### src/rtl/mux_logic_unit.sv
// mux_logic_unit: two-stage pipelined bitwise logic unit. Every gate is built
// per bit from 2:1 multiplexers. Valid/ready on both sides, an accumulator
// for chaining results, and a saturating count of delivered results.
module mux_logic_unit #(
    parameter int WIDTH   = 8,
    parameter int COUNT_W = 16
) (
    input  logic               clk,
    input  logic               rst_n,
    input  logic               in_valid,
    output logic               in_ready,
    input  logic [WIDTH-1:0]   in_a,
    input  logic [WIDTH-1:0]   in_b,
    input  logic [2:0]         in_op,
    input  logic               in_acc,
    input  logic               acc_clr,
    output logic               out_valid,
    input  logic               out_ready,
    output logic [WIDTH-1:0]   out_data,
    output logic               out_zero,
    output logic               out_parity,
    output logic [COUNT_W-1:0] op_count
);

    typedef enum logic [2:0] {
        OP_AND  = 3'd0,
        OP_OR   = 3'd1,
        OP_NOT  = 3'd2,
        OP_XOR  = 3'd3,
        OP_NAND = 3'd4,
        OP_NOR  = 3'd5,
        OP_XNOR = 3'd6,
        OP_PASS = 3'd7
    } op_e;

    // Stage 1 holds the accepted operands; stage 2 is the output register.
    logic             s1_valid;
    logic             s1_acc;
    logic [WIDTH-1:0] s1_a;
    logic [WIDTH-1:0] s1_b;
    op_e              s1_op;
    logic             s2_valid;

    logic             s1_ready;
    logic             s2_ready;
    logic             s1_load;
    logic             s2_load;
    logic [WIDTH-1:0] acc_q;
    logic [WIDTH-1:0] op_a;
    logic [WIDTH-1:0] result;

    // The single primitive everything is built from.
    function automatic logic mux2(input logic sel, input logic d1, input logic d0);
        return sel ? d1 : d0;
    endfunction

    function automatic logic g_and(input logic a, input logic b);
        return mux2(b, a, 1'b0);
    endfunction

    function automatic logic g_or(input logic a, input logic b);
        return mux2(b, 1'b1, a);
    endfunction

    function automatic logic g_not(input logic a);
        return mux2(a, 1'b0, 1'b1);
    endfunction

    // b selects between a and its inverse.
    function automatic logic g_xor(input logic a, input logic b);
        return mux2(b, g_not(a), a);
    endfunction

    // Each stage can take a beat if it is empty or its content leaves this cycle.
    assign s2_ready = !s2_valid || out_ready;
    assign s1_ready = !s1_valid || s2_ready;
    assign in_ready = s1_ready;
    assign s1_load  = in_valid && s1_ready;
    assign s2_load  = s1_valid && s2_ready;

    assign out_valid  = s2_valid;
    assign out_zero   = ~|out_data;
    assign out_parity = ^out_data;

    // Operand a is taken from the accumulator at compute time so chained beats see the latest result.
    assign op_a = s1_acc ? acc_q : s1_a;

    // Per-bit gate evaluation selected by the stage-1 opcode.
    always_comb begin
        // NOTE: default assignment first so no path through the block leaves result unassigned (no latch).
        result = '0;
        for (int i = 0; i < WIDTH; i++) begin
            case (s1_op)
                OP_AND:  result[i] = g_and(op_a[i], s1_b[i]);
                OP_OR:   result[i] = g_or(op_a[i], s1_b[i]);
                OP_NOT:  result[i] = g_not(op_a[i]);
                OP_XOR:  result[i] = g_xor(op_a[i], s1_b[i]);
                OP_NAND: result[i] = g_not(g_and(op_a[i], s1_b[i]));
                OP_NOR:  result[i] = g_not(g_or(op_a[i], s1_b[i]));
                OP_XNOR: result[i] = g_not(g_xor(op_a[i], s1_b[i]));
                OP_PASS: result[i] = s1_b[i];
                default: result[i] = 1'b0;
            endcase
        end
    end

    // Stage-1 occupancy: fills on input handshake, empties when it drains with nothing new behind it.
    always_ff @(posedge clk or negedge rst_n) begin
        if (!rst_n) begin
            // NOTE: non-blocking assignments for all clocked state so every register samples pre-edge values.
            s1_valid <= 1'b0;
        end else if (s1_load) begin
            s1_valid <= 1'b1;
        end else if (s2_load) begin
            s1_valid <= 1'b0;
        end
    end

    // Stage-1 payload; qualified by s1_valid so it needs no reset.
    always_ff @(posedge clk) begin
        // NOTE: datapath registers are deliberately left unreset; only the valid bits gate their use.
        if (s1_load) begin
            s1_a   <= in_a;
            s1_b   <= in_b;
            s1_op  <= op_e'(in_op);
            s1_acc <= in_acc;
        end
    end

    // Stage-2 output register: loads the computed result, clears when consumed with no follower.
    always_ff @(posedge clk or negedge rst_n) begin
        if (!rst_n) begin
            s2_valid <= 1'b0;
            out_data <= '0;
        end else if (s2_load) begin
            s2_valid <= 1'b1;
            out_data <= result;
        end else if (out_ready) begin
            s2_valid <= 1'b0;
        end
    end

    // Accumulator tracks every result; a clear pulse wins over a same-cycle load.
    always_ff @(posedge clk or negedge rst_n) begin
        if (!rst_n) begin
            acc_q <= '0;
        end else if (acc_clr) begin
            acc_q <= '0;
        end else if (s2_load) begin
            acc_q <= result;
        end
    end

    // Count delivered results, holding at all-ones.
    always_ff @(posedge clk or negedge rst_n) begin
        if (!rst_n) begin
            op_count <= '0;
        end else if (out_valid && out_ready && (op_count != '1)) begin
            op_count <= op_count + COUNT_W'(1);
        end
    end

endmodule

### config.mk
export PLATFORM = asap7
export DESIGN_NAME = mux_logic_unit
export DESIGN_NICKNAME = d
export VERILOG_FILES = /design/src/rtl/mux_logic_unit.sv
export SDC_FILE = /design/constraint.sdc
export NUM_CORES = 1
export LEC_CHECK = 0
export ABC_AREA = 1
export BUFFER_PORTS_ARGS = -buffer_cell BUFx2_ASAP7_75t_R
export CAP_MARGIN = 20
export CORE_MARGIN = 3
export CORE_UTILIZATION = 53
export CORNER = WC
export CTS_CLUSTER_SIZE = 30
export DETAILED_ROUTE_END_ITERATION = 16
export GPL_TIMING_DRIVEN = 0
export PLACE_DENSITY = 0.78
export SETUP_SLACK_MARGIN = 30.0
export SLEW_MARGIN = 20
export SYNTH_ARGS = -nofsm -noshare
export SYNTH_HDL_FRONTEND = slang
export SYNTH_SLANG_ARGS = --single-unit
### constraint.sdc
# times in ps, capacitances in fF
create_clock -name clk -period 440 [get_ports clk]
set_clock_uncertainty 10 [all_clocks]
set_input_delay 22 -clock clk [delete_from_list [all_inputs] [get_ports clk]]
set_output_delay 22 -clock clk [all_outputs]
set_load 1 [all_outputs]
# [Yosys cells after proc, flatten, opt, wreduce, memory -nomap -nowiden]
# Cells that the tools add are included.
[totals] regBits=54 latchBits=0 ramBits=0 mem_bits_ro=0 inputBits=25 output_inout_bits=28 wordCells=104 n_memories=0
[classes] addsub=1 mul=0 n_div=0 n_lt_le_gt_ge=0 n_eq_ne=8 n_shift=0 mux=71 n_bitwise=0 n_reduce_logical=15
[ops] cell="1-bit one-hot mux with 8 select lines" count=8
[ops] cell="1-bit two-way mux" count=60
[ops] cell="8-bit two-way mux" count=3
[ops] cell="16-bit by 1-bit adder with 16-bit output (second input constant)" count=1
[ops] cell="16-bit inequality test (second input constant)" count=1
[ops] cell="3-bit equality test (second input constant)" count=4
[ops] cell="8-bit OR reduction" count=1
[ops] cell="8-bit parity" count=1
[ops] cell="3-bit by 2-bit equality test with 1-bit output (second input constant)" count=2
[ops] cell="2-bit nonzero test" count=3
[ops] cell="1-bit logical AND" count=4
[ops] cell="3-bit by 1-bit equality test with 1-bit output (second input constant)" count=1
[ops] cell="1-bit logical NOT" count=3
[ops] cell="3-bit logical NOT" count=1
[ops] cell="1-bit logical OR" count=2

# [Depth between registers and ports, before layout]
# Gate-level depths: netlist of run 1.
[logic_depth] depth_word=7 depth_mapped=10 depth_no_buf=9

# [Worst setup path after synthesis of run 1]
# Ideal clock, no wire load.
[synth_timing] kind="register to register" from="register op_count[1]" to="register op_count[9]" setup_ps=39.4 arrival_ps=422.3 t_required_ps=390.6 slack_ps=-31.8 path_stages_with_launch=10 n_path_buf=1 synth_period_minus_slack_ps=471.8 path_cell_list="DFFASRHQNx1 NOR2x2 NAND2x2 NOR2x2 NAND3x2 NOR2x2 AOI21x1 BUFx6f NAND2x2 OAI21x1"
[synth_between] elab_chain_cells=2 word_cells_on_any_way=3 classes_between="add/sub: 1; eq/ne: 1; reduce/logical: 1"
[synth_lines] item="start: declaration" line_no="22" rtl="output logic [COUNT_W-1:0] op_count"
[synth_lines] item="start signal: assignment" line_no="159" rtl="op_count <= op_count + COUNT_W'(1);"
[synth_lines] item="parallel branches: the longest is 2 deep, another holds 16-bit by 1-bit adder with 16-bit output"
# Parallel ways; which one is timed is not known.
# A chain may end at the register's enable or synchronous reset.

# [Worst setup path in the final report of run 1]
[layout_timing] from="register op_count[2]" to="register op_count[6]"
# The elaborated chain is that of the path after synthesis.

==> qor.log, run 1 <==
qor: status.run_status finished, final reports clean
qor: worst_setup_path.worst_r2r_endpoint op_count[6]
qor: route.wl_m2 496 microns
qor: final_layout.post_layout_nets 665
qor: synth.yosysWarningCount 1
qor: floorplanning.core_area 98.2 sq um
qor: global_route.groute.usage.overall 5.59%
qor: min_path.min_path_type in2reg
qor: worst_setup_path.cpPeakStageDelay 142 ps
qor: synth.flip_flop_and_latch_count_after_synthesis 54
qor: worst_setup_path.crit_path_end_kind flop
qor: sta.max-slew-margin-rel 46.4%
qor: final_layout.drive_above_1_share 42.6%
qor: synth.avgSynthCellArea 0.128 sq um
qor: route.drt_pass1_iterations 4
qor: synth.netlist-cell-type-count 30
qor: worst_setup_path.critical_path.startpoint_type flop
qor: global_route.grt-ovfl-total 0
qor: sta.report.final.slew_viol_count 0
qor: worst_setup_path.register_to_register_setup_slack 29 ps
qor: final_layout.antenna_diode_count 0
qor: route.drt_iter0_drc 87
qor: worst_setup_path.path_buf_inv 2
qor: synth.yosys.area_share.xor_xnor 5.56%
qor: power_and_ir_drop.comb_power_share 56.5%
qor: clock_network.cts_num_sinks 54
qor: power_and_ir_drop.internal_power 332 uW
qor: floorplanning.floorplan.die_area 261 sq um
qor: synth.synth_comb_area_leader simple AND/OR/NAND/NOR gates
qor: clock_network.clkTransAtPathRegs 78 ps
qor: power_and_ir_drop.clock_power_share 12.6%
qor: route.detail_route.vias_per_cell 6.16
qor: synth.asyncSetResetFlopFracSynth 63.0%
qor: global_route.largest_net_degree_at_the_start_of_global_routing 35
qor: placement.io_buffer_count 51
qor: sta.finalCritPeriodShare 93.3%
qor: clock_network.cts_tree built
qor: floorplanning.die_height 16.2 microns
qor: route.drt-total-wl 1.27 mm
qor: floorplanning.floorplan.initialDensity 55.8%
qor: floorplanning.fp-row-count 36
qor: global_route.grt_first_pass_wirelength 1.95 mm
qor: power_and_ir_drop.power.total 543 uW
qor: worst_setup_path.timing.reg2reg.worst_path_depth 9
qor: final_layout.final-instance-count-excl-fill 713
qor: route.routed_wire_length_per_instance 1.78 microns
qor: power_and_ir_drop.net-switching-power 210 uW
qor: route.m3RoutedLength 619 microns
qor: worst_setup_path.critPathTopFamily flip-flops
qor: sta.grt_setup_unrepaired true
qor: floorplanning.die-width 16.2 microns
qor: final_layout.multi_input_area 32.5 sq um
qor: clock_network.ctsLongestPathBuffers 2
qor: power_and_ir_drop.seq_power_share 30.9%
qor: worst_setup_path.timing.critical_path.fanout_max 2
qor: synth.seq_area_frac_synth 34.2%
qor: clock_network.worst_skew_pair.late_latency 89 ps
qor: placement.place.gp.congestion 0.558
qor: worst_setup_path.worstPathRequired 501 ps
qor: route.antenna_violating_nets_post_route 0
qor: placement.dp_hpwl 864 microns
qor: synth.synthesis.area 54.8 sq um
qor: min_path.hold_path_startpoint in_valid
qor: route.m4RoutedLength 119 microns
qor: job.maxCapViolations 0
qor: route.drc 0
qor: power_and_ir_drop.power_switching_share 38.6%
qor: worst_setup_path.slowest_stage DFFASRHQNx1_ASAP7_75t_R
qor: synth.area_fraction_in_compound_gates_after_synthesis 22.9%
qor: sta.finalWorstPathRequiredPeriod 411 ps
qor: worst_setup_path.critPathArrivalTime 472 ps
qor: synth.post_synth_fa_ha_maj_area_fraction 0%
qor: worst_setup_path.timing.setup.critical_path_class reg2reg
qor: power_and_ir_drop.power.static_leakage 810 nW
qor: min_path.worst_hold_path.endpoint s1_valid
qor: worst_setup_path.critical_path.most_common_cell NOR2x1_ASAP7_75t_R
qor: final_layout.area_growth_syn_to_layout 35.2%
qor: placement.placed_cells 584
qor: synth.synth_simple_gate_area_share 29.6%
qor: clock_network.cts_made_buffers 5
qor: min_path.timing.hold.worst_path_depth 5
qor: sta.achievable_frequency 2440 MHz
qor: route.dr_total_vias 4389
qor: worst_setup_path.crit_chain INVx8 -> NAND2x2 -> BUFx2 -> NOR2x1 -> NAND2x1 -> NOR2x1 -> AND2x2 -> OAI21x1 -> XOR2x2
qor: final_layout.regArea 18.7 sq um
qor: clock_network.cts.htree.levels 2
qor: global_route.number_of_global_route_vias_before_repair 4080
qor: power_and_ir_drop.vdd_drop_max 0.00561 V
qor: synth.ys_dominant_reg_cell DFFASRHQNx1_ASAP7_75t_R
qor: power_and_ir_drop.pwr_density_cell 7330 mW/mm^2
qor: sta.final-setup-viol-count 0
qor: floorplanning.num_io_pins 53
qor: synth.synthesis.instances 428
qor: final_layout.fill_cell_total_of_the_finished_layout 487
qor: sta.tightest_slew 172 ps
qor: sta.hold_violations 0
qor: clock_network.clock_root_buffer BUFx2_ASAP7_75t_R
qor: worst_setup_path.worst_r2r_startpoint op_count[2]
power by group through the flow:
stage,combinational (mW),sequential [mW],clock (mW)
floorplan,0.192,0.176,0
finish,0.307,0.168,0.0682
global route,0.323,0.170,0.0718
detailed placement,0.243,0.181,0
CTS,0.292,0.166,0.0694
global placement,0.238,0.180,0
cell usage in the layout, fill, tap and decap left out, drive strengths merged:
cell and count:
AND5 1, AO21 31, INV 63, NAND3 20, NOR3 2, AOI21 14
DFFHQN 20, NAND2 46, OAI21 54, DFFASRHQN 34, AOI22 6, OAI22 1
BUF 196, TIEHI 34, XOR2 19, NOR2 69, OA21 7, AND2 15
AND3 5, AND4 2, AOI211 1, OR4 1
cell families after synthesis:
| kind of cell | count (synthesis) |
|---|---|
| simple gates | 161 |
| compound gates | 114 |
| buf+inv | 79 |
| flops | 54 |
| xor+xnor | 19 |
| other cells | 1 |
stage by stage:
stage / hold WS (ps) / cell area [sq um] / TNS [ps] / worst slack (ps) / util, %
floorplan: -16.2 / 56.2 / -31.8 / -31.8 / -
global placement: 46.6 / 62.1 / -403 / -70.3 / 63.2
detailed placement: 47.5 / 62.1 / -512 / -79.3 / 63.2
CTS: 1.47 / 71.2 / 0 / 25.0 / 72.6
global route: 9.12 / 74.1 / 0 / 13.3 / 75.5
finish: 14.1 / 74.1 / 0 / 29.5 / 75.5
worst max-delay path by stage:
stage	startpoint	end	cells after the start
after floorplan	op_count[1]	op_count[9]	9
after global placement	op_count[1]	op_count[9]	9
after detailed placement	op_count[3]	op_count[9]	9
after CTS	op_count[2]	op_count[0]	8
after global routing	op_count[12]	op_count[2]	9
final	op_count[2]	op_count[6]	9
synthesized netlist by cell type (2+ instances only):
master                   count  area (sq um)
AND3x1_ASAP7_75t_R           5         0.437
AND2x2_ASAP7_75t_R          15          1.31
INVx2_ASAP7_75t_R            6         0.350
XOR2x2_ASAP7_75t_R          19          3.05
NOR2x2_ASAP7_75t_R           3         0.437
NAND2x1_ASAP7_75t_R         44          3.85
BUFx2_ASAP7_75t_R           11         0.802
NAND2x2_ASAP7_75t_R          2         0.292
OA21x2_ASAP7_75t_R           7         0.714
DFFASRHQNx1_ASAP7_75t_R     34          12.9
BUFx3_ASAP7_75t_R            4         0.350
DFFHQNx1_ASAP7_75t_R        20          5.83
NOR2x1_ASAP7_75t_R          66          5.77
AOI21x1_ASAP7_75t_R         14          1.63
INVx1_ASAP7_75t_R           56          2.45
NAND3x1_ASAP7_75t_R         19          3.05
AO21x1_ASAP7_75t_R          31          2.71
OAI21x1_ASAP7_75t_R         54          6.30
NOR3x1_ASAP7_75t_R           2         0.321
AOI22x1_ASAP7_75t_R          6         0.875
area by class of cell:
class	instances	area share [%]
repair buffers	172	18.0
flip-flops and latches	54	25.3
tie cells	34	2.01
well taps	72	2.83
clock buffers	8	1.34
inverters	63	4.37
plain buffers	16	2.30
multi-input cells	294	43.9
tightest hold or removal path: stages:
cell                delay [ps]
BUFx2_ASAP7_75t_R           23
BUFx2_ASAP7_75t_R           28
BUFx2_ASAP7_75t_R           27
AO21x1_ASAP7_75t_R          25
BUFx2_ASAP7_75t_R           27
metal layers:
layer,track usage [%],part of all wire (%)
M5,1.13,2.4
M4,2.19,9.4
M6,0,0
M3,11.3,49
M2,12.5,39
M7,0,0
timing repair:
item                                    in CTS  in global routing
resized for setup                           31                 26
setup buffers                               29                 16
endpoints found under the setup margin      32                 35
hold endpoints to repair                    66                 20
pin swaps                                    9                 25
hold buffers                                70                  4
sequential cells by signal, indices dropped and copies added, names as in the netlist:
name	count
acc_q	8
out_valid	1
s1_b	8
s1_a	8
s1_op	3
s1_valid	1
s1_acc	1
out_data	8
op_count	16
Power figures use the tool's default switching activity.
==> run 2: changes to the inputs <==
--- a/config.mk
+++ b/config.mk
@@ -14,7 +14,8 @@
 export CTS_CLUSTER_SIZE = 30
 export DETAILED_ROUTE_END_ITERATION = 16
 export GPL_TIMING_DRIVEN = 0
-export PLACE_DENSITY = 0.78
+export MAX_ROUTING_LAYER = M5
+export PLACE_DENSITY = 0.8
 export SETUP_SLACK_MARGIN = 30.0
 export SLEW_MARGIN = 20
 export SYNTH_ARGS = -nofsm -noshare
==> run 2 against run 1 <==
  * The flow now finishes with violations (negative hold slack)
  * Clock-buffer cell count fell by 1
  * Worst hold slack got worse by 18 ps
  * Via count is 0.57% lower
  * Register-to-register slack got worse by 4 ps
  * Non-clock buffer count down 1
  * Wire length increased by 2.8%
  * First-iteration DRC count shrank 44%
  * Largest cell class unchanged
  * Sequential cell count did not move
  * Critical path type unchanged
  * Highest routed layer unchanged
  * Sequential power barely moved
  * Core utilization about the same
==> qor.log, run 2 (synthesis gave the netlist of run 1 again) <==
qor: clock_network.worst_skew_pair.late_latency 92 ps [was 89 ps]
qor: final_layout.final-instance-count-excl-fill 712 [was 713]
qor: final_layout.top_register op_count [unchanged]
qor: global_route.groute.usage.overall 7.30% [was 5.59%]
qor: sta.report.final.slew_viol_count 0 [unchanged]
qor: status.run_status complete, but fails checks [was finished, final reports clean]
qor: final_layout.layout_commonest_cell BUFx2_ASAP7_75t_R [unchanged]
qor: route.antenna_violating_nets_post_route 0 [unchanged]
qor: clock_network.cts_made_buffers 5 [unchanged]
qor: sta.tightest_slew 240 ps [was 172 ps]
qor: route.drt_pass1_iterations 4 [unchanged]
qor: floorplanning.fp-row-count 36 [unchanged]
qor: power_and_ir_drop.pwr_density_cell 7120 mW/mm^2 [was 7330 mW/mm^2]
qor: clock_network.cts.htree.levels 2 [unchanged]
qor: global_route.grt-ovfl-total 0 [unchanged]
qor: worst_setup_path.critical_path.most_common_cell NOR2x2_ASAP7_75t_R [was NOR2x1_ASAP7_75t_R]
qor: sta.finalWorstPathRequiredPeriod 415 ps [was 411 ps]
qor: floorplanning.num_io_pins 53 [unchanged]
qor: route.detail_route.vias_per_cell 6.13 [was 6.16]
qor: floorplanning.core_area 98.2 sq um [unchanged]
qor: route.dr_total_vias 4364 [was 4389]
qor: route.drc 0 [unchanged]
qor: clock_network.cts_num_sinks 54 [unchanged]
qor: worst_setup_path.critical_path.startpoint_type flop [unchanged]
qor: worst_setup_path.crit_chain INVx8 -> NAND2x2 -> NOR2x2 -> NAND3x2 -> NOR2x2 -> AOI21x1 -> BUFx3 -> NAND2x1 -> OAI21x1 [was INVx8 -> NAND2x2 -> BUFx2 -> NOR2x1 -> NAND2x1 -> NOR2x1 -> AND2x2 -> OAI21x1 -> XOR2x2]
qor: floorplanning.floorplan.die_area 261 sq um [unchanged]
qor: sta.final-setup-viol-count 0 [unchanged]
qor: sta.finalCritPeriodShare 94.2% [was 93.3%]
qor: floorplanning.floorplan.initialDensity 55.8% [unchanged]
qor: global_route.grt_first_pass_wirelength 1.96 mm [was 1.95 mm]
qor: global_route.number_of_global_route_vias_before_repair 4053 [was 4080]
qor: floorplanning.die_height 16.2 microns [unchanged]
qor: worst_setup_path.timing.critical_path.fanout_max 4 [was 2]
qor: route.routed_wire_length_per_instance 1.83 microns [was 1.78 microns]
qor: power_and_ir_drop.power.total 528 uW [was 543 uW]
qor: sta.achievable_frequency 2410 MHz [was 2440 MHz]
qor: placement.place.gp.congestion 0.612 [was 0.558]
qor: clock_network.clkTransAtPathRegs 78 ps [about the same]
qor: sta.fin_setup_tns 0 ps [unchanged]
qor: route.drt_iter0_drc 49 [was 87]
qor: final_layout.postLayoutCoreUtil 75.5% [about the same]
qor: placement.io_buffer_count 51 [unchanged]
qor: route.drt-total-wl 1.30 mm [was 1.27 mm]
qor: sta.grt_setup_unrepaired true [unchanged]
qor: status.failed_checks negative hold slack
qor: clock_network.ctsLongestPathBuffers 2 [unchanged]
qor: placement.placed_cells 584 [unchanged]
qor: worst_setup_path.timing.setup.critical_path_class reg2reg [unchanged]
qor: sta.max-slew-margin-rel 25.0% [was 46.4%]
qor: min_path.min_path_type in2async [was in2reg]
qor: power_and_ir_drop.vdd_drop_max 0.00460 V [was 0.00561 V]
qor: clock_network.clock_root_buffer BUFx2_ASAP7_75t_R [unchanged]
qor: final_layout.post_layout_nets 664 [was 665]
qor: worst_setup_path.cpPeakStageDelay 136 ps [was 142 ps]
qor: sta.fin_hold_ws -4.14 ps [was 14.1 ps]
qor: worst_setup_path.slowest_stage DFFASRHQNx1_ASAP7_75t_R [unchanged]
qor: placement.dp_hpwl 865 microns [was 864 microns]
qor: worst_setup_path.critPathArrivalTime 479 ps [was 472 ps]
qor: final_layout.drive_above_1_share 42.7% [was 42.6%]
qor: global_route.largest_net_degree_at_the_start_of_global_routing 35 [unchanged]
qor: worst_setup_path.crit_path_end_kind flop [unchanged]
qor: power_and_ir_drop.power.static_leakage 806 nW [was 810 nW]
qor: floorplanning.die-width 16.2 microns [unchanged]
qor: sta.hold_violations 9 [was 0]
qor: final_layout.largest_register_ff_count 16 [unchanged]
qor: final_layout.commonest_cells_after_routing_fill_and_taps_aside 166 x BUFx2_ASAP7_75t_R, 57 x NOR2x1_ASAP7_75t_R, 54 x OAI21x1_ASAP7_75t_R, 49 x INVx1_ASAP7_75t_R, 38 x NAND2x1_ASAP7_75t_R [was 164 x BUFx2_ASAP7_75t_R, 60 x NOR2x1_ASAP7_75t_R, 54 x OAI21x1_ASAP7_75t_R, 46 x INVx1_ASAP7_75t_R, 39 x NAND2x1_ASAP7_75t_R]
qor: job.maxCapViolations 0 [unchanged]
qor: final_layout.antenna_diode_count 0 [unchanged]
qor: clock_network.cts_tree built [unchanged]
qor: worst_setup_path.worstPathRequired 504 ps [was 501 ps]
qor: final_layout.area_growth_syn_to_layout 35.2% [about the same]
-- run 2: cell types whose count changed in the layout (fill, tap and decap cells not counted), sizes merged --
cell	before	now
BUF	196	194
INV	63	64
-- run 2: cell type report --
cell class                 instances  area, sq um
buffer                            16         2.07
sequential                        54         18.7
clock buffer                       7        0.510
multi-input combinational        294         32.8
timing repair buffer             171         13.0
tie                               34         1.49
tap                               72         2.10
inverter                          63         3.27
fill                             460         24.0
clock inverter                     1       0.0729
-- run 2: worst paths after layout --
| path | cells past startpoint | slack, ps | to | start |
|---|---|---|---|---|
| worst max-delay path | 9 | 25 | op_count[1] | op_count[2] |
| max in group asynchronous | 3 | 359 | acc_q[3] | rst_n |
| worst max register to register | 9 | 25 | op_count[1] | op_count[2] |
| worst min-delay path | 3 | -4 | op_count[1] | rst_n |
| worst min register to register | 1 | 79 | op_count[7] | op_count[7] |
| min in group clk | 5 | 13 | acc_q[5] | acc_clr |
-- run 2: timing repair --
action,CTS,global route
setup buffers,32,17
pin swaps,13,34
endpoints found under the setup margin,32,42
endpoints found under the hold margin,66,1
hold buffers,70,1
resized for setup,35,34
-- run 2: where the power goes --
part / internal [mW] / leakage [nW] / switching [mW]
Combinational: 0.158 / 661 / 0.150
Clock: 0.0134 / 7.66 / 0.0361
Sequential: 0.142 / 137 / 0.0277
-- run 2: layer usage --
| metal | vias up | global-route usage [%] | wire length [microns] |
|---|---|---|---|
| M1 | 1748 | - | - |
| M3 | 209 | 11.7 | 656 |
| M5 | 0 | 1.43 | 38 |
| M7 | - | - | 0 |
| M6 | 0 | - | 0 |
| M2 | 2370 | 12.1 | 491 |
| M4 | 37 | 1.91 | 116 |
-- run 2: stage by stage --
stage | hold WS [ps] | setup slack (ps) | instance area, sq um
floorplan | -16.2 | -31.8 | 56.2
global placement | 46.8 | -70.1 | 62.1
detailed placement | 47.0 | -76.7 | 62.1
CTS | 2.16 | 23.7 | 71.2
global route | 0.330 | 11.9 | 74.1
finish | -4.14 | 25.3 | 74.1
-- run 2: worst max-delay path, delay by kind of cell (launching register included) --
| family | cells | cell delay, ps |
|---|---|---|
| DFF | 1 | 136 |
| and+or+nand+nor | 5 | 125 |
| buffers and inverters | 2 | 68 |
| AOI/OAI and AO/OA | 2 | 54 |
==> run 3: changes to the inputs <==
--- a/config.mk
+++ b/config.mk
@@ -13,7 +13,6 @@
 export CORNER = WC
 export CTS_CLUSTER_SIZE = 30
 export DETAILED_ROUTE_END_ITERATION = 16
-export GPL_TIMING_DRIVEN = 0
 export MAX_ROUTING_LAYER = M5
 export PLACE_DENSITY = 0.8
 export SETUP_SLACK_MARGIN = 30.0
==> run 3 against run 2 <==
  * The flow now finishes without violations
  * Design area about the same
  * Non-clock buffer count down 8
  * Clock-buffer cell count down 1
  * Sequential cell count unchanged
  * Core utilization about the same
  * Cell count down 1.1%
  * Register-to-register slack worse by 9 ps
  * Sequential share of layout area about the same
  * Critical endpoint is now op_count[14]
==> qor.log, run 3 (synthesis gave the netlist of run 1 again) <==
qor: floorplanning.floorplan.die_area 261 sq um [unchanged]
qor: final_layout.final-instance-count-excl-fill 704 [was 712]
qor: route.routed_wire_length_per_instance 1.83 microns [about the same]
qor: worst_setup_path.timing.setup.critical_path_class reg2reg [unchanged]
qor: sta.grt_setup_unrepaired true [unchanged]
qor: power_and_ir_drop.pwr_density_cell 7250 mW/mm^2 [was 7120 mW/mm^2]
qor: route.dr_total_vias 4396 [was 4364]
qor: power_and_ir_drop.internal_power 320 uW [was 313 uW]
qor: clock_network.cts_tree built [unchanged]
qor: clock_network.cts.htree.levels 2 [unchanged]
qor: global_route.groute.usage.overall 7.47% [was 7.30%]
qor: power_and_ir_drop.vdd_drop_max 0.00435 V [was 0.00460 V]
qor: sta.report.final.slew_viol_count 0 [unchanged]
qor: placement.io_buffer_count 52 [was 51]
qor: clock_network.worst_skew_pair.late_latency 92 ps [about the same]
qor: global_route.number_of_global_route_vias_before_repair 4077 [was 4053]
qor: job.maxCapViolations 0 [unchanged]
qor: floorplanning.core_area 98.2 sq um [unchanged]
qor: clock_network.cts_made_buffers 5 [unchanged]
qor: final_layout.layout_commonest_cell BUFx2_ASAP7_75t_R [unchanged]
qor: global_route.grt-ovfl-total 0 [unchanged]
qor: route.drt_pass1_iterations 3 [was 4]
qor: final_layout.largest_register_ff_count 16 [unchanged]
qor: worst_setup_path.crit_path_end_kind flop [unchanged]
qor: floorplanning.fp-row-count 36 [unchanged]
qor: placement.dp_hpwl 853 microns [was 865 microns]
qor: power_and_ir_drop.clock_power_share 10.7% [was 9.4%]
qor: power_and_ir_drop.comb_power_share 57.6% [was 58.5%]
qor: power_and_ir_drop.power_switching_share 40.2% [was 40.5%]
qor: worst_setup_path.worstPathRequired 488 ps [was 504 ps]
qor: final_layout.antenna_diode_count 0 [unchanged]
qor: power_and_ir_drop.seq_power_share 31.7% [was 32.1%]
qor: global_route.largest_net_degree_at_the_start_of_global_routing 35 [unchanged]
qor: placement.place.gp.congestion 0.660 [was 0.612]
qor: power_and_ir_drop.power.static_leakage 800 nW [was 806 nW]
qor: sta.finalCritPeriodShare 96.3% [was 94.2%]
qor: clock_network.cts_num_sinks 54 [unchanged]
qor: floorplanning.die-width 16.2 microns [unchanged]
qor: final_layout.post_layout_nets 656 [was 664]
qor: final_layout.drive_above_1_share 42.9% [was 42.7%]
qor: clock_network.clock_root_buffer BUFx2_ASAP7_75t_R [unchanged]
qor: status.run_status finished, final reports clean [was complete, but fails checks]
qor: final_layout.top_register op_count [unchanged]
qor: min_path.min_path_type in2async [unchanged]
qor: worst_setup_path.timing.critical_path.fanout_max 4 [unchanged]
qor: sta.fin_setup_tns 0 ps [unchanged]
qor: global_route.grt_first_pass_wirelength 2.01 mm [was 1.96 mm]
qor: sta.achievable_frequency 2360 MHz [was 2410 MHz]
qor: sta.tightest_slew 173 ps [was 240 ps]
qor: clock_network.ctsLongestPathBuffers 2 [unchanged]
qor: worst_setup_path.worst_r2r_startpoint op_count[2] [unchanged]
qor: route.antenna_violating_nets_post_route 0 [unchanged]
qor: worst_setup_path.critical_path.startpoint_type flop [unchanged]
qor: sta.max-slew-margin-rel 46.1% [was 25.0%]
qor: placement.placed_cells 584 [unchanged]
qor: worst_setup_path.critPathArrivalTime 472 ps [was 479 ps]
qor: sta.final-setup-viol-count 0 [unchanged]
qor: sta.fin_hold_ws 8.41 ps [was -4.14 ps]
qor: final_layout.area_growth_syn_to_layout 35.2% [about the same]
qor: floorplanning.die_height 16.2 microns [unchanged]
qor: final_layout.commonest_cells_after_routing_fill_and_taps_aside 159 x BUFx2_ASAP7_75t_R, 54 x OAI21x1_ASAP7_75t_R, 52 x INVx1_ASAP7_75t_R, 48 x NOR2x1_ASAP7_75t_R, 39 x NAND2x1_ASAP7_75t_R [was 166 x BUFx2_ASAP7_75t_R, 57 x NOR2x1_ASAP7_75t_R, 54 x OAI21x1_ASAP7_75t_R, 49 x INVx1_ASAP7_75t_R, 38 x NAND2x1_ASAP7_75t_R]
qor: sta.finalWorstPathRequiredPeriod 424 ps [was 415 ps]
qor: floorplanning.num_io_pins 53 [unchanged]
qor: clock_network.clkTransAtPathRegs 83 ps [was 78 ps]
qor: route.drt-total-wl 1.29 mm [was 1.30 mm]
qor: route.drt_iter0_drc 87 [was 49]
qor: sta.hold_violations 0 [was 9]
qor: route.drc 0 [unchanged]
qor: worst_setup_path.worst_setup_path_startpoint op_count[2] [unchanged]
qor: floorplanning.floorplan.initialDensity 55.8% [unchanged]
qor: route.detail_route.vias_per_cell 6.24 [was 6.13]
qor: power_and_ir_drop.net-switching-power 216 uW [was 214 uW]
## run 3: repair_timing
action | CTS | global route
pin swaps | 36 | 37
setup buffers | 27 | 5
hold endpoints to repair | 66 | 5
cloned | 3 | 1
gates resized for setup | 34 | 25
setup endpoints to repair | 30 | 36
hold buffers | 72 | 2
## run 3: final timing paths
kind                       slack, ps            to  cells after the start
max                               16  op_count[14]                      9
min                                8   op_count[1]                      6
max reg2reg                       16  op_count[14]                      9
min reg2reg                       77   op_count[4]                      1
max in group asynchronous        278  op_count[13]                      8
min in group clk                  14      s1_valid                      5
## run 3: area by class of cell
type                       instances  area (sq um)
clock buffer                       6         0.569
clock inverter                     2         0.190
fill                             432          24.0
inverter                          63          3.09
multi-input combinational        294          33.2
sequential                        54          18.7
tap                               72          2.10
tie                               34          1.49
timing repair buffer             179          14.7
## run 3: power by group through the flow
| stage | clock (mW) | sequential, mW | combinational (mW) |
|---|---|---|---|
| CTS | 0.0574 | 0.170 | 0.295 |
| finish | 0.0577 | 0.170 | 0.310 |
| global placement | 0 | 0.178 | 0.243 |
| detailed placement | 0 | 0.179 | 0.247 |
| global route | 0.0606 | 0.172 | 0.326 |
| floorplan | 0 | 0.176 | 0.192 |
## run 3: critical path, stage by stage, from the launching register on
cell                     delay, ps
DFFASRHQNx1_ASAP7_75t_R        142
INVx8_ASAP7_75t_R               20
NAND2x2_ASAP7_75t_R             21
NOR2x2_ASAP7_75t_R              24
NAND3x2_ASAP7_75t_R             21
NOR2x2_ASAP7_75t_R              22
AOI21x1_ASAP7_75t_R             34
BUFx6f_ASAP7_75t_R              44
BUFx6f_ASAP7_75t_R              29
OAI22x1_ASAP7_75t_R             20
## run 3: routing by layer
| metal | wire (microns) | global-route usage, % |
|---|---|---|
| M2 | 451 | 12.1 |
| M3 | 659 | 12.4 |
| M4 | 143 | 2.09 |
| M5 | 30 | 0.993 |
| M6 | 0 | - |
| M7 | 0 | - |
## run 3: stage by stage
stage | util, % | total power, mW | setup WS [ps] | cell area, sq um
2_1_floorplan | - | 0.368 | -31.8 | 56.2
3_3_place_gp | 63.4 | 0.421 | 5.91 | 62.2
3_5_place_dp | 63.4 | 0.426 | -4.70 | 62.2
4_1_cts | 73.3 | 0.523 | 16.5 | 72.0
5_1_grt | 75.5 | 0.559 | 6.74 | 74.1
6_report | 75.5 | 0.538 | 16.3 | 74.1
